File: config.mk
export PLATFORM = asap7
export DESIGN_NAME = ika2151_wrseq
export DESIGN_NICKNAME = d
export VERILOG_FILES = /design/src/rtl/ika2151_wrseq.sv
export SDC_FILE = /design/constraint.sdc
export NUM_CORES = 1
export LEC_CHECK = 0
export ABC_CLOCK_PERIOD_IN_PS = 290
export BUFFER_PORTS_ARGS = -buffer_cell BUFx2_ASAP7_75t_R
export CAP_MARGIN = 20
export CORE_ASPECT_RATIO = 0.9
export CORE_UTILIZATION = 35
export CORNER = TC
export CTS_CLUSTER_SIZE = 16
export DETAILED_ROUTE_END_ITERATION = 8
export GPL_TIMING_DRIVEN = 0
export HOLD_SLACK_MARGIN = 5.0
export PLACE_DENSITY = 0.57
export SLEW_MARGIN = 5
export SYNTH_ARGS = -nofsm -noshare
export SYNTH_HDL_FRONTEND = slang
export SYNTH_SLANG_ARGS = --single-unit
File: constraint.sdc
# times in ps, capacitances in fF
create_clock -name i_EMUCLK -period 290 [get_ports i_EMUCLK]
set_clock_uncertainty 5 [all_clocks]
set_input_delay 29 -clock i_EMUCLK [delete_from_list [all_inputs] [get_ports i_EMUCLK]]
set_output_delay 29 -clock i_EMUCLK [all_outputs]
set_load 1 [all_outputs]
File: src/rtl/ika2151_wrseq.sv
// Write sequencer for the IKA2151 CPU bus: two-way round-robin arbitration
// into a small FIFO, replayed as address/data bus cycles with programmable
// setup/strobe/hold timing and a post-write busy interval.
module ika2151_wrseq #(
  parameter int SETUP     = 15,
  parameter int STROBE    = 20,
  parameter int HOLD      = 15,
  parameter int BUSY_WAIT = 256,
  parameter int DEPTH     = 4
) (
  input  logic                       i_EMUCLK,
  input  logic                       i_RST,
  input  logic                       i_A_REQ,
  input  logic [7:0]                 i_A_ADDR,
  input  logic [7:0]                 i_A_DATA,
  output logic                       o_A_ACK,
  input  logic                       i_B_REQ,
  input  logic [7:0]                 i_B_ADDR,
  input  logic [7:0]                 i_B_DATA,
  output logic                       o_B_ACK,
  output logic                       o_CS_n,
  output logic                       o_WR_n,
  output logic                       o_A0,
  output logic [7:0]                 o_D,
  output logic [$clog2(DEPTH):0]     o_FIFO_CNT,
  output logic                       o_IDLE
);

  localparam int AW = $clog2(DEPTH);
  localparam int CW = 16;
  localparam logic [AW:0]   FULL      = (AW+1)'(DEPTH);
  localparam logic [CW-1:0] LD_SETUP  = CW'(SETUP - 1);
  localparam logic [CW-1:0] LD_STROBE = CW'(STROBE - 1);
  localparam logic [CW-1:0] LD_HOLD   = CW'(HOLD - 1);
  localparam logic [CW-1:0] LD_BUSY   = CW'(BUSY_WAIT - 1);

  typedef enum logic [2:0] {
    S_IDLE, S_ADR_SETUP, S_ADR_STROBE, S_ADR_HOLD,
    S_DAT_SETUP, S_DAT_STROBE, S_DAT_HOLD, S_BUSY
  } state_t;

  state_t          state;
  logic [CW-1:0]   dn;
  logic            cnt_zero;
  logic            rr_b;
  logic            grant_a, grant_b, push, pop;
  logic [15:0]     push_word, head;
  logic [15:0]     mem [DEPTH];
  logic [AW-1:0]   wr_ptr, rd_ptr;
  logic [AW:0]     fifo_cnt;
  logic [7:0]      lat_data;

  assign cnt_zero   = (dn == '0);
  assign head       = mem[rd_ptr];
  assign o_FIFO_CNT = fifo_cnt;
  assign o_IDLE     = (state == S_IDLE) && (fifo_cnt == '0);

  // Round-robin grant on the pre-pop occupancy; a requester is blocked in its ACK cycle
  always_comb begin
    grant_a   = 1'b0;
    grant_b   = 1'b0;
    if (fifo_cnt < FULL) begin
      grant_a = i_A_REQ && !o_A_ACK && (!(i_B_REQ && !o_B_ACK) || !rr_b);
      grant_b = i_B_REQ && !o_B_ACK && (!(i_A_REQ && !o_A_ACK) ||  rr_b);
    end
    push      = grant_a || grant_b;
    push_word = grant_a ? {i_A_ADDR, i_A_DATA} : {i_B_ADDR, i_B_DATA};
  end

  // Head is popped exactly on the edge that enters ADR_SETUP
  always_comb begin
    pop = 1'b0;
    if (fifo_cnt != '0) begin
      case (state)
        S_IDLE:     pop = 1'b1;
        S_DAT_HOLD: pop = cnt_zero && (BUSY_WAIT == 0);
        S_BUSY:     pop = cnt_zero;
        default:    pop = 1'b0;
      endcase
    end
  end

  // Arbitration pointer and one-cycle acknowledge pulses
  always_ff @(posedge i_EMUCLK or posedge i_RST) begin
    if (i_RST) begin
      rr_b    <= 1'b0;
      o_A_ACK <= 1'b0;
      o_B_ACK <= 1'b0;
    end else begin
      o_A_ACK <= grant_a;
      o_B_ACK <= grant_b;
      if (grant_a)      rr_b <= 1'b1;
      else if (grant_b) rr_b <= 1'b0;
    end
  end

  // FIFO storage; contents need no reset since occupancy gates every read
  always_ff @(posedge i_EMUCLK) begin
    if (push) mem[wr_ptr] <= push_word;
  end

  // FIFO pointers and occupancy
  always_ff @(posedge i_EMUCLK or posedge i_RST) begin
    if (i_RST) begin
      wr_ptr   <= '0;
      rd_ptr   <= '0;
      fifo_cnt <= '0;
    end else begin
      if (push) wr_ptr <= wr_ptr + AW'(1);
      if (pop)  rd_ptr <= rd_ptr + AW'(1);
      case ({push, pop})
        2'b10:   fifo_cnt <= fifo_cnt + (AW+1)'(1);
        2'b01:   fifo_cnt <= fifo_cnt - (AW+1)'(1);
        default: fifo_cnt <= fifo_cnt;
      endcase
    end
  end

  // Bus FSM: outputs are set on the edge that enters each state, so they are
  // already valid in the first cycle of that state
  always_ff @(posedge i_EMUCLK or posedge i_RST) begin
    if (i_RST) begin
      state    <= S_IDLE;
      dn       <= '0;
      o_CS_n   <= 1'b1;
      o_WR_n   <= 1'b1;
      o_A0     <= 1'b0;
      o_D      <= '0;
      lat_data <= '0;
    end else if (state == S_IDLE || (cnt_zero && (state == S_BUSY ||
                 (state == S_DAT_HOLD && BUSY_WAIT == 0)))) begin
      if (pop) begin
        state    <= S_ADR_SETUP;
        dn       <= LD_SETUP;
        o_CS_n   <= 1'b0;
        o_WR_n   <= 1'b1;
        o_A0     <= 1'b0;
        o_D      <= head[15:8];
        lat_data <= head[7:0];
      end else begin
        state  <= S_IDLE;
        o_CS_n <= 1'b1;
        o_WR_n <= 1'b1;
      end
    end else if (!cnt_zero) begin
      dn <= dn - CW'(1);
    end else begin
      case (state)
        S_ADR_SETUP: begin
          state  <= S_ADR_STROBE;
          dn     <= LD_STROBE;
          o_WR_n <= 1'b0;
        end
        S_ADR_STROBE: begin
          state  <= S_ADR_HOLD;
          dn     <= LD_HOLD;
          o_CS_n <= 1'b1;
          o_WR_n <= 1'b1;
        end
        S_ADR_HOLD: begin
          state  <= S_DAT_SETUP;
          dn     <= LD_SETUP;
          o_CS_n <= 1'b0;
          o_A0   <= 1'b1;
          o_D    <= lat_data;
        end
        S_DAT_SETUP: begin
          state  <= S_DAT_STROBE;
          dn     <= LD_STROBE;
          o_WR_n <= 1'b0;
        end
        S_DAT_STROBE: begin
          state  <= S_DAT_HOLD;
          dn     <= LD_HOLD;
          o_CS_n <= 1'b1;
          o_WR_n <= 1'b1;
        end
        S_DAT_HOLD: begin
          state <= S_BUSY;
          dn    <= LD_BUSY;
        end
        default: state <= S_IDLE;
      endcase
    end
  end

endmodule

==> metrics.md, run 1 <==
| Metric | Value |
|---|---|
| Status | `finished, violations left` |
| Failing checks | `negative setup slack` |
| Num CTS Buffers | `9` |
| Longest Clk Path Bufs | `2` |
| Rel. slew slack | `79.93%` |
| Gr usage total | `7.259%` |
| Req. time, crit path | `350 ps` |
| Reg2reg path depth | `6` |
| Most frequent cells in the layout | `NAND2x1, BUFx2, OA21x2, INVx1, DFFHQNx1` |
| Ranking of synthesized cells by area | `DFFHQNx1, DFFASRHQNx1, OA21x2` |
| Mean Syn Cell Area | `0.1337 um^2` |
| Clock sinks | `112` |
| # setup viols final | `2` |
| Boundary pin count | `53` |
| Hold Crit Class | `in -> reg` |
| GR Util M4 | `1.492%` |
| Layout net count | `842` |
| Post-Place Worst Slack | `-19.19 ps` |
| Final Hold Fails | `0` |
| Worst Tran Pin Value | `64.24 ps` |
| N_diodes | `0` |
| Row Count | `54` |
| PwrDens | `6572 mW/mm^2` |
| Residual DRC | `0` |
| Busiest grt layer | `M2` |
| Final min period | `291.9 ps` |
| Reg2Reg Setup Slack | `-2 ps` |
| CP endpoint kind | `register` |
| Final period utilization | `100.6%` |
| Die X | `18.47 um` |
| Die height | `16.82 um` |
| Origin of the critical flop-to-flop path | `dn[1]` |
| FF/Latch Area | `36.86 um^2` |
| Max stage delay on crit path | `77 ps` |
| Crit-path cells | `AND4x1 > AND5x2 > OAI21x1 > BUFx6f > OR3x1 > OA21x2` |
| Layout area overhead | `21.21%` |
| Initial drt markers | `96` |
| Hold depth | `5` |
| Total gr overflow | `0` |
| Share of the yosys chip area belonging to registers | `43.13%` |
| Die Area | `310.7 um^2` |
| Multi-input logic area | `41.93 um^2` |
| Slowest stage cell on the critical path | `DFFASRHQNx1` |
| Crit path max-delay family | `simple AND/OR/NAND/NOR gates` |
| Worst r2r dst | `lat_data[4]` |
| Setup crit start kind | `register` |
| Hold worst-path end | `o_B_ACK` |
| Final WL | `1.834 mm` |
| HPWL after detailed placement | `1.334 mm` |
| M3 GRT Util | `14.89%` |
| Syn Inst Count | `639` |
| FMAX | `3426 MHz` |
| Max-cap violation count | `0` |
| Worst-path maximum fanout | `10` |
| Vias in the first global route | `5,729` |
| 1st-pass router iterations | `3` |
| Worst-Skew Late Latency | `72 ps` |
| Leak | `113.9 nW` |
| Clk root buf | `BUFx4` |
| Share of the synthesized area in the top cell type | `21.84%` |
| Post-route ant nets | `0` |
| Largest net degree at the start of global routing | `22` |
| Max VDD drop | `0.003644 V` |
| CTS clk-pin slew, worst paths | `38 ps` |
| Core ar. | `239.3 um^2` |
| Fill cells | `1,181` |
| Initial Util | `35.70%` |
| CTS tree | `built` |
| Total power draw | `0.6807 mW` |
| Number of port buffers | `52` |
| Synth warnings | `1` |
| First-pass GRT wire length | `2.888 mm` |
| RSZ-0062 raised after global routing | `true` |
| Slew Limit Fails | `0` |
| CP Data Arrival Time | `352 ps` |
| Area leader, netlist | `DFFHQNx1` |
| M2 GRT Util | `17.22%` |
| DR vias/cell | `6.570` |
| Share of layout cells above drive strength 1 | `41.92%` |
| Wire length per cell | `1.996 um` |
| Post-synthesis cell area | `85.45 um^2` |
| Yosys reg bits | `112` |
| H-tree depth | `3` |
| Most common cell after layout, fill and taps aside | `NAND2x1` |
| Post-Route Utilization | `43.27%` |
| Unique masters post-synth | `39` |
| Buf/Inv on CP | `1` |
| Crit Path Class | `reg -> reg` |
| Final Worst Setup Slack | `-1.865 ps` |
| GP Congestion | `0.5494` |
| Total number of vias | `6,038` |
| Hold_sp | `i_A_REQ` |
[power breakdown]
part | total, mW | leakage (nW) | internal (mW) | switching (mW)
Sequential | 0.395 | 22.0 | 0.395 | 0
Clock | 0.254 | 2.21 | 0.0762 | 0.178
Combinational | 0.0314 | 89.6 | 0.0148 | 0.0165
[registers in the layout (all words and copies together) (netlist names)]
name	flops
o_D	8
o_B_ACK	1
mem	64
o_A_ACK	1
lat_data	8
state	3
o_FIFO_CNT	3
o_WR_n	1
o_CS_n	1
wr_ptr	2
dn	16
rr_b	1
rd_ptr	2
o_A0	1
[cells by family (layout without fill, tap and decap cells)]
| kind of cell | count (synthesis) | after routing | synth area share, % |
|---|---|---|---|
| AOI/OAI and AO/OA | 208 | 208 | 25.46 |
| xor gates and xnor gates | 7 | 7 | 1.314 |
| buffers and inverters | 115 | 239 | 8.343 |
| DFF | 112 | 112 | 43.13 |
| other | 1 | 48 | 0.05119 |
| and+or+nand+nor | 196 | 197 | 21.70 |
[Yosys cell counts (all sizes together)]
library cell  instances
NAND2                94
OA21                 84
INV                  76
DFFHQN               64
AO21                 56
DFFASRHQN            48
BUF                  39
AND2                 27
OAI21                27
OR3                  26
OA211                25
AND3                 15
NOR2                 13
AND4                 11
AOI21                 8
XNOR2                 6
AND5                  4
OAI22                 4
OR2                   4
OA22                  2
AO32                  1
AOI22                 1
NAND3                 1
NOR3                  1
TIEHI                 1
XOR2                  1
[tightest hold or removal path, cell delays in order]
cell and delay, ps:
BUFx2 13, BUFx2 17, AND3x1 24, INVx1 7, AND2x2 17
[worst max-delay path by stage]
stage	startpoint	end	slack, ps	cells past startpoint
after global placement	dn[6]	o_D[5]	-18	6
after CTS	state[1]	o_IDLE	-7	6
after global routing	dn[1]	lat_data[2]	-5	6
after floorplan	dn[0]	dn[2]	6	6
final	dn[1]	lat_data[4]	-2	6
after detailed placement	dn[6]	o_D[6]	-19	6
[metrics by stage]
step                      hold WS (ps)  area, um^2  setup TNS (ps)  instances
final                            9.083       103.6          -2.559        919
after detailed placement         36.42       94.99          -440.7        848
after global routing             8.196       103.6          -46.41        919
after CTS                        8.851       101.6          -18.46        904
after global placement           52.57       94.45          -349.8        846
after floorplan                  49.93       87.51               0        686
[repair_timing]
action,CTS,global route
pin swaps,5,19
gates resized for setup,25,18
cloned,1,2
hold buffers,23,0
setup endpoints to repair,72,85
endpoints found under the hold margin,93,0
setup buffers,16,14
[per-layer routing]
| layer | share of wire (%) | routed length (um) |
|---|---|---|
| M2 | 42 | 770 |
| M3 | 49 | 906 |
| M4 | 6.3 | 115 |
| M5 | 2.2 | 41 |
| M6 | 0 | 0 |
| M7 | 0 | 0 |
[final cells by class]
cell class	count	share of cell area (%)
plain buffers	38	4.364
clock buffers	9	0.8868
clock inverters	7	1.520
inverters	76	3.252
multi-input cells	412	40.48
flip-flops and latches	112	35.59
well taps	108	3.041
tie cells	48	2.027
repair buffers	109	8.840
Power figures use the tool's default switching activity.
==> run 2: changes to the inputs <==
Settings changed: SETUP_SLACK_MARGIN from default to 5.0.
==> run 2 against run 1 <==
Effect of this change: the flow still finishes with violations (negative setup slack); cell count rose by 0.87%; sequential cell count unchanged; register-to-register slack got worse by 4 ps; combinational power hardly changed; largest power group unchanged.
==> metrics.md, run 2 (same netlist as run 1, synthesis figures left out) <==
| Metric | Value |
|---|---|
| Layout net count | `850 (+0.95%)` |
| Post-route ant nets | `0 (unchanged)` |
| Vias in the first global route | `5,783 (+0.94%)` |
| DR vias/cell | `6.607 (+0.57%)` |
| Number of port buffers | `52 (unchanged)` |
| Final period utilization | `102.1% (+1.4 points)` |
| # setup viols final | `8 (+6)` |
| Largest net degree at the start of global routing | `22 (unchanged)` |
| Status | `finished, violations left` |
| Initial Util | `35.70% (unchanged)` |
| N_diodes | `0 (unchanged)` |
| Req. time, crit path | `350 ps (about the same)` |
| Max-cap violation count | `0 (unchanged)` |
| M3 GRT Util | `15.17% (+0.28 points)` |
| Final WL | `1.873 mm (+2.1%)` |
| Num CTS Buffers | `9 (unchanged)` |
| Clock sinks | `112 (unchanged)` |
| Worst-path maximum fanout | `10 (unchanged)` |
| M3 routed WL | `940 um (+3.8%)` |
| Setup TNS | `-17.80 ps (-15.24 ps)` |
| Total number of vias | `6,125 (+1.4%)` |
| Clock Power Share | `37.2% (-0.2 points)` |
| Gr usage total | `7.339% (+0.080 points)` |
| FMAX | `3378 MHz (-1.4%)` |
| Internal Power | `0.4861 mW (about the same)` |
| Failing checks | `negative setup slack` |
| Clk root buf | `BUFx4` |
| Die X | `18.47 um (unchanged)` |
| Setup crit start kind | `register` |
| Max VDD drop | `0.003852 V (+5.7%)` |
| Residual DRC | `0 (unchanged)` |
| GR Util M4 | `1.555% (+0.063 points)` |
| M2 GRT Util | `17.24% (+0.023 points)` |
| Final Hold Fails | `0 (unchanged)` |
| Worst Tran Pin Value | `65.69 ps (+1.457 ps)` |
| Most frequent cells in the layout | `NAND2x1, BUFx2, OA21x2, INVx1, DFFHQNx1` |
| Row Count | `54 (unchanged)` |
| HPWL after detailed placement | `1.334 mm (unchanged)` |
| M2 WL | `772 um (+0.26%)` |
| CP Data Arrival Time | `356 ps (+4 ps)` |
| Hold Crit Class | `in -> reg` |
| CP endpoint kind | `register` |
| Boundary pin count | `53 (unchanged)` |
| Most common cell after layout, fill and taps aside | `NAND2x1` |
| Total power draw | `0.6795 mW (-0.19%)` |
| Crit Path Class | `reg -> reg` |
| Sequential share of power | `58.1% (about the same)` |
| Final Worst Setup Slack | `-5.996 ps (-4.131 ps)` |
| PwrDens | `6471 mW/mm^2 (-1.5%)` |
| Hold slack | `10.85 ps (+1.764 ps)` |
| Longest Clk Path Bufs | `2 (unchanged)` |
| Total gr overflow | `0 (unchanged)` |
| CTS clk-pin slew, worst paths | `36 ps (-2 ps)` |
| Leak | `117.8 nW (+3.4%)` |
| Core ar. | `239.3 um^2 (unchanged)` |
| Switching pwr | `0.1933 mW (-0.71%)` |
| Fill cells | `1,186 (+0.42%)` |
| DR WL M4 | `119 um (+3.5%)` |
| Share of layout cells above drive strength 1 | `42.61% (+0.69 points)` |
| GP Congestion | `0.5494 (unchanged)` |
| Max reg flops | `64 (unchanged)` |
| Rel. slew slack | `79.47% (-0.46 points)` |
| H-tree depth | `3 (unchanged)` |
| Die Area | `310.7 um^2 (unchanged)` |
| Post-Route Utilization | `43.87% (+0.60 points)` |
| Initial drt markers | `93 (-3.1%)` |
| First-pass GRT wire length | `2.917 mm (+1.0%)` |
| Slew Limit Fails | `0 (unchanged)` |
| Wire length per cell | `2.020 um (+1.2%)` |
| 1st-pass router iterations | `4 (+1)` |
| RSZ-0062 raised after global routing | `true` |
| Die height | `16.82 um (unchanged)` |
| Layout area overhead | `22.88%` |
| CTS tree | `built` |
| Combinational share of power | `4.7% (about the same)` |
| Top Registers | `mem x64, dn x16` |
| Largest register by flop count | `mem` |
| Final min period | `296.0 ps (+4.131 ps)` |
| Sw Share | `28.44% (-0.15 points)` |
| Worst-Skew Late Latency | `72 ps (about the same)` |
| Busiest grt layer | `M2` |
==> run 2: worst paths after layout <==
path	slack [ps]	end	cells after the start	start
setup / recovery	-6	lat_data[4]	7	dn[10]
hold / removal	11	mem[3][11]	4	i_A_ADDR[3]
setup reg to reg	-6	lat_data[4]	7	dn[10]
hold reg to reg	51	dn[9]	1	dn[9]
max in group asynchronous	193	o_WR_n	7	i_RST
min in group asynchronous	19	o_D[0]	6	i_RST
==> run 2: metal layers <==
metal  part of all wire [%]  vias up
M7                        0        -
M5                      2.2        0
M2                       41     3412
M6                        0        0
M4                      6.4       40
M3                       50      247
M1                        -     2426
==> run 2: cell type report <==
type	count	area, um^2	area share [%]
buffer	38	4.753	4.527
clock buffer	9	0.9185	0.8748
clock inverter	7	1.575	1.500
inverter	76	3.368	3.207
multi-input combinational	412	42.24	40.23
sequential	112	36.86	35.10
tap	108	3.149	2.999
tie	48	2.100	1.999
timing repair buffer	117	10.05	9.567
==> run 2: critical path, stage by stage (launching register included) <==
cell and delay [ps]:
DFFASRHQNx1 64, BUFx6f 21, AND4x1 36, AND5x2 56
OAI21x1 23, BUFx6f 29, OR3x1 33, OA21x2 20
==> run 2: power by group through the flow <==
| stage | sequential (mW) | combinational (mW) | clock [mW] |
|---|---|---|---|
| after floorplan | 0.412 | 0.0135 | 0 |
| after CTS | 0.395 | 0.0313 | 0.259 |
| final | 0.395 | 0.0316 | 0.253 |
| after detailed placement | 0.412 | 0.0261 | 0 |
| after global placement | 0.412 | 0.0234 | 0 |
| after global routing | 0.395 | 0.0339 | 0.270 |
==> run 2: stage by stage <==
stage	cell area, um^2	instances	setup WS [ps]
after CTS	102.7	913	-7.165
after global placement	94.45	846	-18.12
final	105.0	927	-5.996
after detailed placement	94.99	848	-19.19
after global routing	105.0	927	-9.135
after floorplan	87.51	686	5.564
==> run 2: what timing repair did <==
item | in CTS | in global routing
endpoints found under the hold margin | 93 | 0
pin swaps | 6 | 29
hold buffers | 23 | 0
endpoints found under the setup margin | 92 | 91
cloned | 3 | 2
setup buffers | 23 | 13
resized for setup | 36 | 27
==> run 3: changes to the inputs <==
Settings changed: PLACE_DENSITY 0.57 to 0.53.
==> run 3 against run 2 <==
Effect of this change: the run still ends with negative setup slack unresolved; cell count is 0.76% lower; routed wire length hardly changed; clock power is 27% higher; final area is 0.26% lower; setup slack worse by 0.81 ps; non-clock buffer count is 7 lower; count of clock-buffer cells in the layout is 3 higher; largest cell class unchanged.
==> metrics.md, run 3 (same netlist as run 1, synthesis figures left out) <==
| Metric | Value |
|---|---|
| Residual DRC | `0 (unchanged)` |
| GP Congestion | `0.5495 (about the same)` |
| Top Registers | `mem x64, dn x16` |
| Crit path max-delay family | `simple AND/OR/NAND/NOR gates` |
| FF/Latch Area | `36.86 um^2 (unchanged)` |
| CP endpoint kind | `register` |
| GR Util M4 | `1.329% (-0.23 points)` |
| Failing checks | `negative setup slack` |
| Crit-path cells | `BUFx6f > AND4x1 > AND5x2 > OAI21x1 > BUFx6f > OR3x1 > OA21x2` |
| H-tree depth | `3 (unchanged)` |
| Number of port buffers | `52 (unchanged)` |
| HPWL after detailed placement | `1.341 mm (+0.55%)` |
| Setup crit start kind | `register` |
| Multi-input logic area | `42.05 um^2 (-0.45%)` |
| Switching pwr | `0.1868 mW (-3.3%)` |
| First-pass GRT wire length | `2.920 mm (+0.10%)` |
| Combinational share of power | `4.0% (-0.7 points)` |
| Wire length per cell | `2.035 um (+0.71%)` |
| Vias in the first global route | `5,794 (+0.19%)` |
| CP Data Arrival Time | `359 ps (+3 ps)` |
| CTS clk-pin slew, worst paths | `40 ps (+4 ps)` |
| Share of layout cells above drive strength 1 | `42.61% (about the same)` |
| Busiest grt layer | `M2` |
| Post-route ant nets | `0 (unchanged)` |
| Max stage delay on crit path | `65 ps (about the same)` |
| Final Hold Fails | `0 (unchanged)` |
| DR vias/cell | `6.687 (+1.2%)` |
| N_diodes | `0 (unchanged)` |
| Origin of the critical flop-to-flop path | `dn[10]` |
| Initial Util | `35.70% (unchanged)` |
| Total number of vias | `6,152 (+0.44%)` |
| Most common cell after layout, fill and taps aside | `NAND2x1` |
| Worst-Skew Late Latency | `72 ps (about the same)` |
| Reg2reg path depth | `7 (unchanged)` |
| CTS tree | `built` |
| Clock sinks | `112 (unchanged)` |
| Die Area | `310.7 um^2 (unchanged)` |
| Worst-path maximum fanout | `10 (unchanged)` |
| Max VDD drop | `0.003533 V (-8.3%)` |
| Final Worst Setup Slack | `-6.810 ps (-0.8142 ps)` |
| Slowest stage cell on the critical path | `DFFASRHQNx1` |
| Reg2Reg Setup Slack | `-7 ps (about the same)` |
| # setup viols final | `9 (+1)` |
| Slew Limit Fails | `0 (unchanged)` |
| RSZ-0062 raised after global routing | `true` |
| Initial drt markers | `148 (+59%)` |
| Gr usage total | `7.327% (-0.012 points)` |
| Layout area overhead | `22.56%` |
| Sw Share | `24.99% (-3.5 points)` |
| PwrDens | `7138 mW/mm^2 (+10%)` |
| FMAX | `3369 MHz (-0.27%)` |
| Rel. slew slack | `64.99% (-14 points)` |
| Most frequent cells in the layout | `NAND2x1, BUFx2, OA21x2, INVx1, DFFHQNx1` |
| Internal Power | `0.5606 mW (+15%)` |
| Final period utilization | `102.3% (+0.28 points)` |
| Crit Path Class | `reg -> reg` |
| Total gr overflow | `0 (unchanged)` |
| M3 GRT Util | `14.88% (-0.29 points)` |
| Row Count | `54 (unchanged)` |
| Layout net count | `843 (-0.82%)` |
| Worst r2r dst | `lat_data[5]` |
| Final Cell Area | `104.7 um^2 (-0.26%)` |
| Core ar. | `239.3 um^2 (unchanged)` |
| Max-cap violation count | `0 (unchanged)` |
| CP most frequent cell | `BUFx6f` |
| M2 GRT Util | `17.50% (+0.26 points)` |
| Status | `finished, violations left` |
| Fill cells | `1,219 (+2.8%)` |
| Leak | `117.3 nW (-0.40%)` |
| Largest register by flop count | `mem` |
| 1st-pass router iterations | `3 (-1)` |
| Die height | `16.82 um (unchanged)` |
| Final min period | `296.8 ps (+0.8142 ps)` |
| Post-DP Area | `94.78 um^2 (-0.21%)` |
| Req. time, crit path | `353 ps (+2 ps)` |
| Die X | `18.47 um (unchanged)` |
| Setup TNS | `-24.52 ps (-6.717 ps)` |
| Hold Crit Class | `in -> async` |
| Longest Clk Path Bufs | `2 (unchanged)` |
| Finished Layout Cells | `920 (-0.76%)` |
| Sequential share of power | `52.9% (-5.2 points)` |
| Buf/Inv on CP | `2 (unchanged)` |
| Final WL | `1.872 mm (about the same)` |
| Boundary pin count | `53 (unchanged)` |
| Max reg flops | `64 (unchanged)` |
| Clock Power Share | `43.1% (+5.9 points)` |
| Largest net degree at the start of global routing | `26 (+18%)` |
| Num CTS Buffers | `9 (unchanged)` |
| Clk root buf | `BUFx4` |
| Worst Tran Pin Value | `112.0 ps (+46.33 ps)` |
| Placed Instances | `847 (-0.12%)` |
-- run 3: cell types whose count changed in the layout (fill, tap and decap cells not counted), moves of 2 or more --
cell	before	now
AND2x2	18	24
BUFx2	89	87
AO21x2	12	14
AND2x4	9	3
BUFx6f	24	21
BUFx3	33	30
BUFx24	0	2
AO21x1	44	42
-- run 3: metal layers --
layer  share of wire (%)  wire [um]
M7                     0          0
M6                     0          0
M5                   2.4         45
M4                   5.2         98
M3                    49        925
M2                    43        802
-- run 3: layout make-up --
cell class | instances | area share [%]
repair buffers | 110 | 9.035
well taps | 108 | 3.007
clock buffers | 12 | 1.907
flip-flops and latches | 112 | 35.19
clock inverters | 4 | 1.030
tie cells | 48 | 2.005
plain buffers | 38 | 4.455
inverters | 76 | 3.216
multi-input cells | 412 | 40.15
-- run 3: per-stage QoR --
step,hold WS (ps),worst slack (ps),util [%],total power [mW]
floorplan,49.93,5.564,-,0.4256
global placement,52.63,-19.39,39.46,0.4359
detailed placement,53.01,-19.74,39.60,0.4373
CTS,5.605,-7.261,42.95,0.7516
global route,6.598,-13.48,43.76,0.7657
finish,1.978,-6.810,43.76,0.7475
-- run 3: worst max path at each step --
stage	from	cells after the start	to
floorplan	dn[0]	6	dn[2]
global placement	dn[6]	6	o_D[5]
detailed placement	dn[6]	6	o_D[6]
CTS	state[1]	6	o_IDLE
global route	dn[10]	7	lat_data[4]
finish	dn[10]	7	lat_data[5]
-- run 3: power groups by stage --
stage	Sequential [mW]	Combinational, mW	Clock [mW]
finish	0.395	0.0303	0.322
global route	0.395	0.0323	0.338
CTS	0.395	0.0299	0.326
detailed placement	0.412	0.0254	0
global placement	0.412	0.0236	0
floorplan	0.412	0.0135	0
-- run 3: timing repair --
action,in CTS,in global routing
hold buffers,20,1
setup buffers,22,10
endpoints found under the setup margin,93,89
pin swaps,9,11
resized for setup,35,25
hold endpoints to repair,89,1
cloned,3,2
-- run 3: tightest hold or removal path: cells and delay by family --
family	cells	cell delay (ps)
buf+inv	4	92
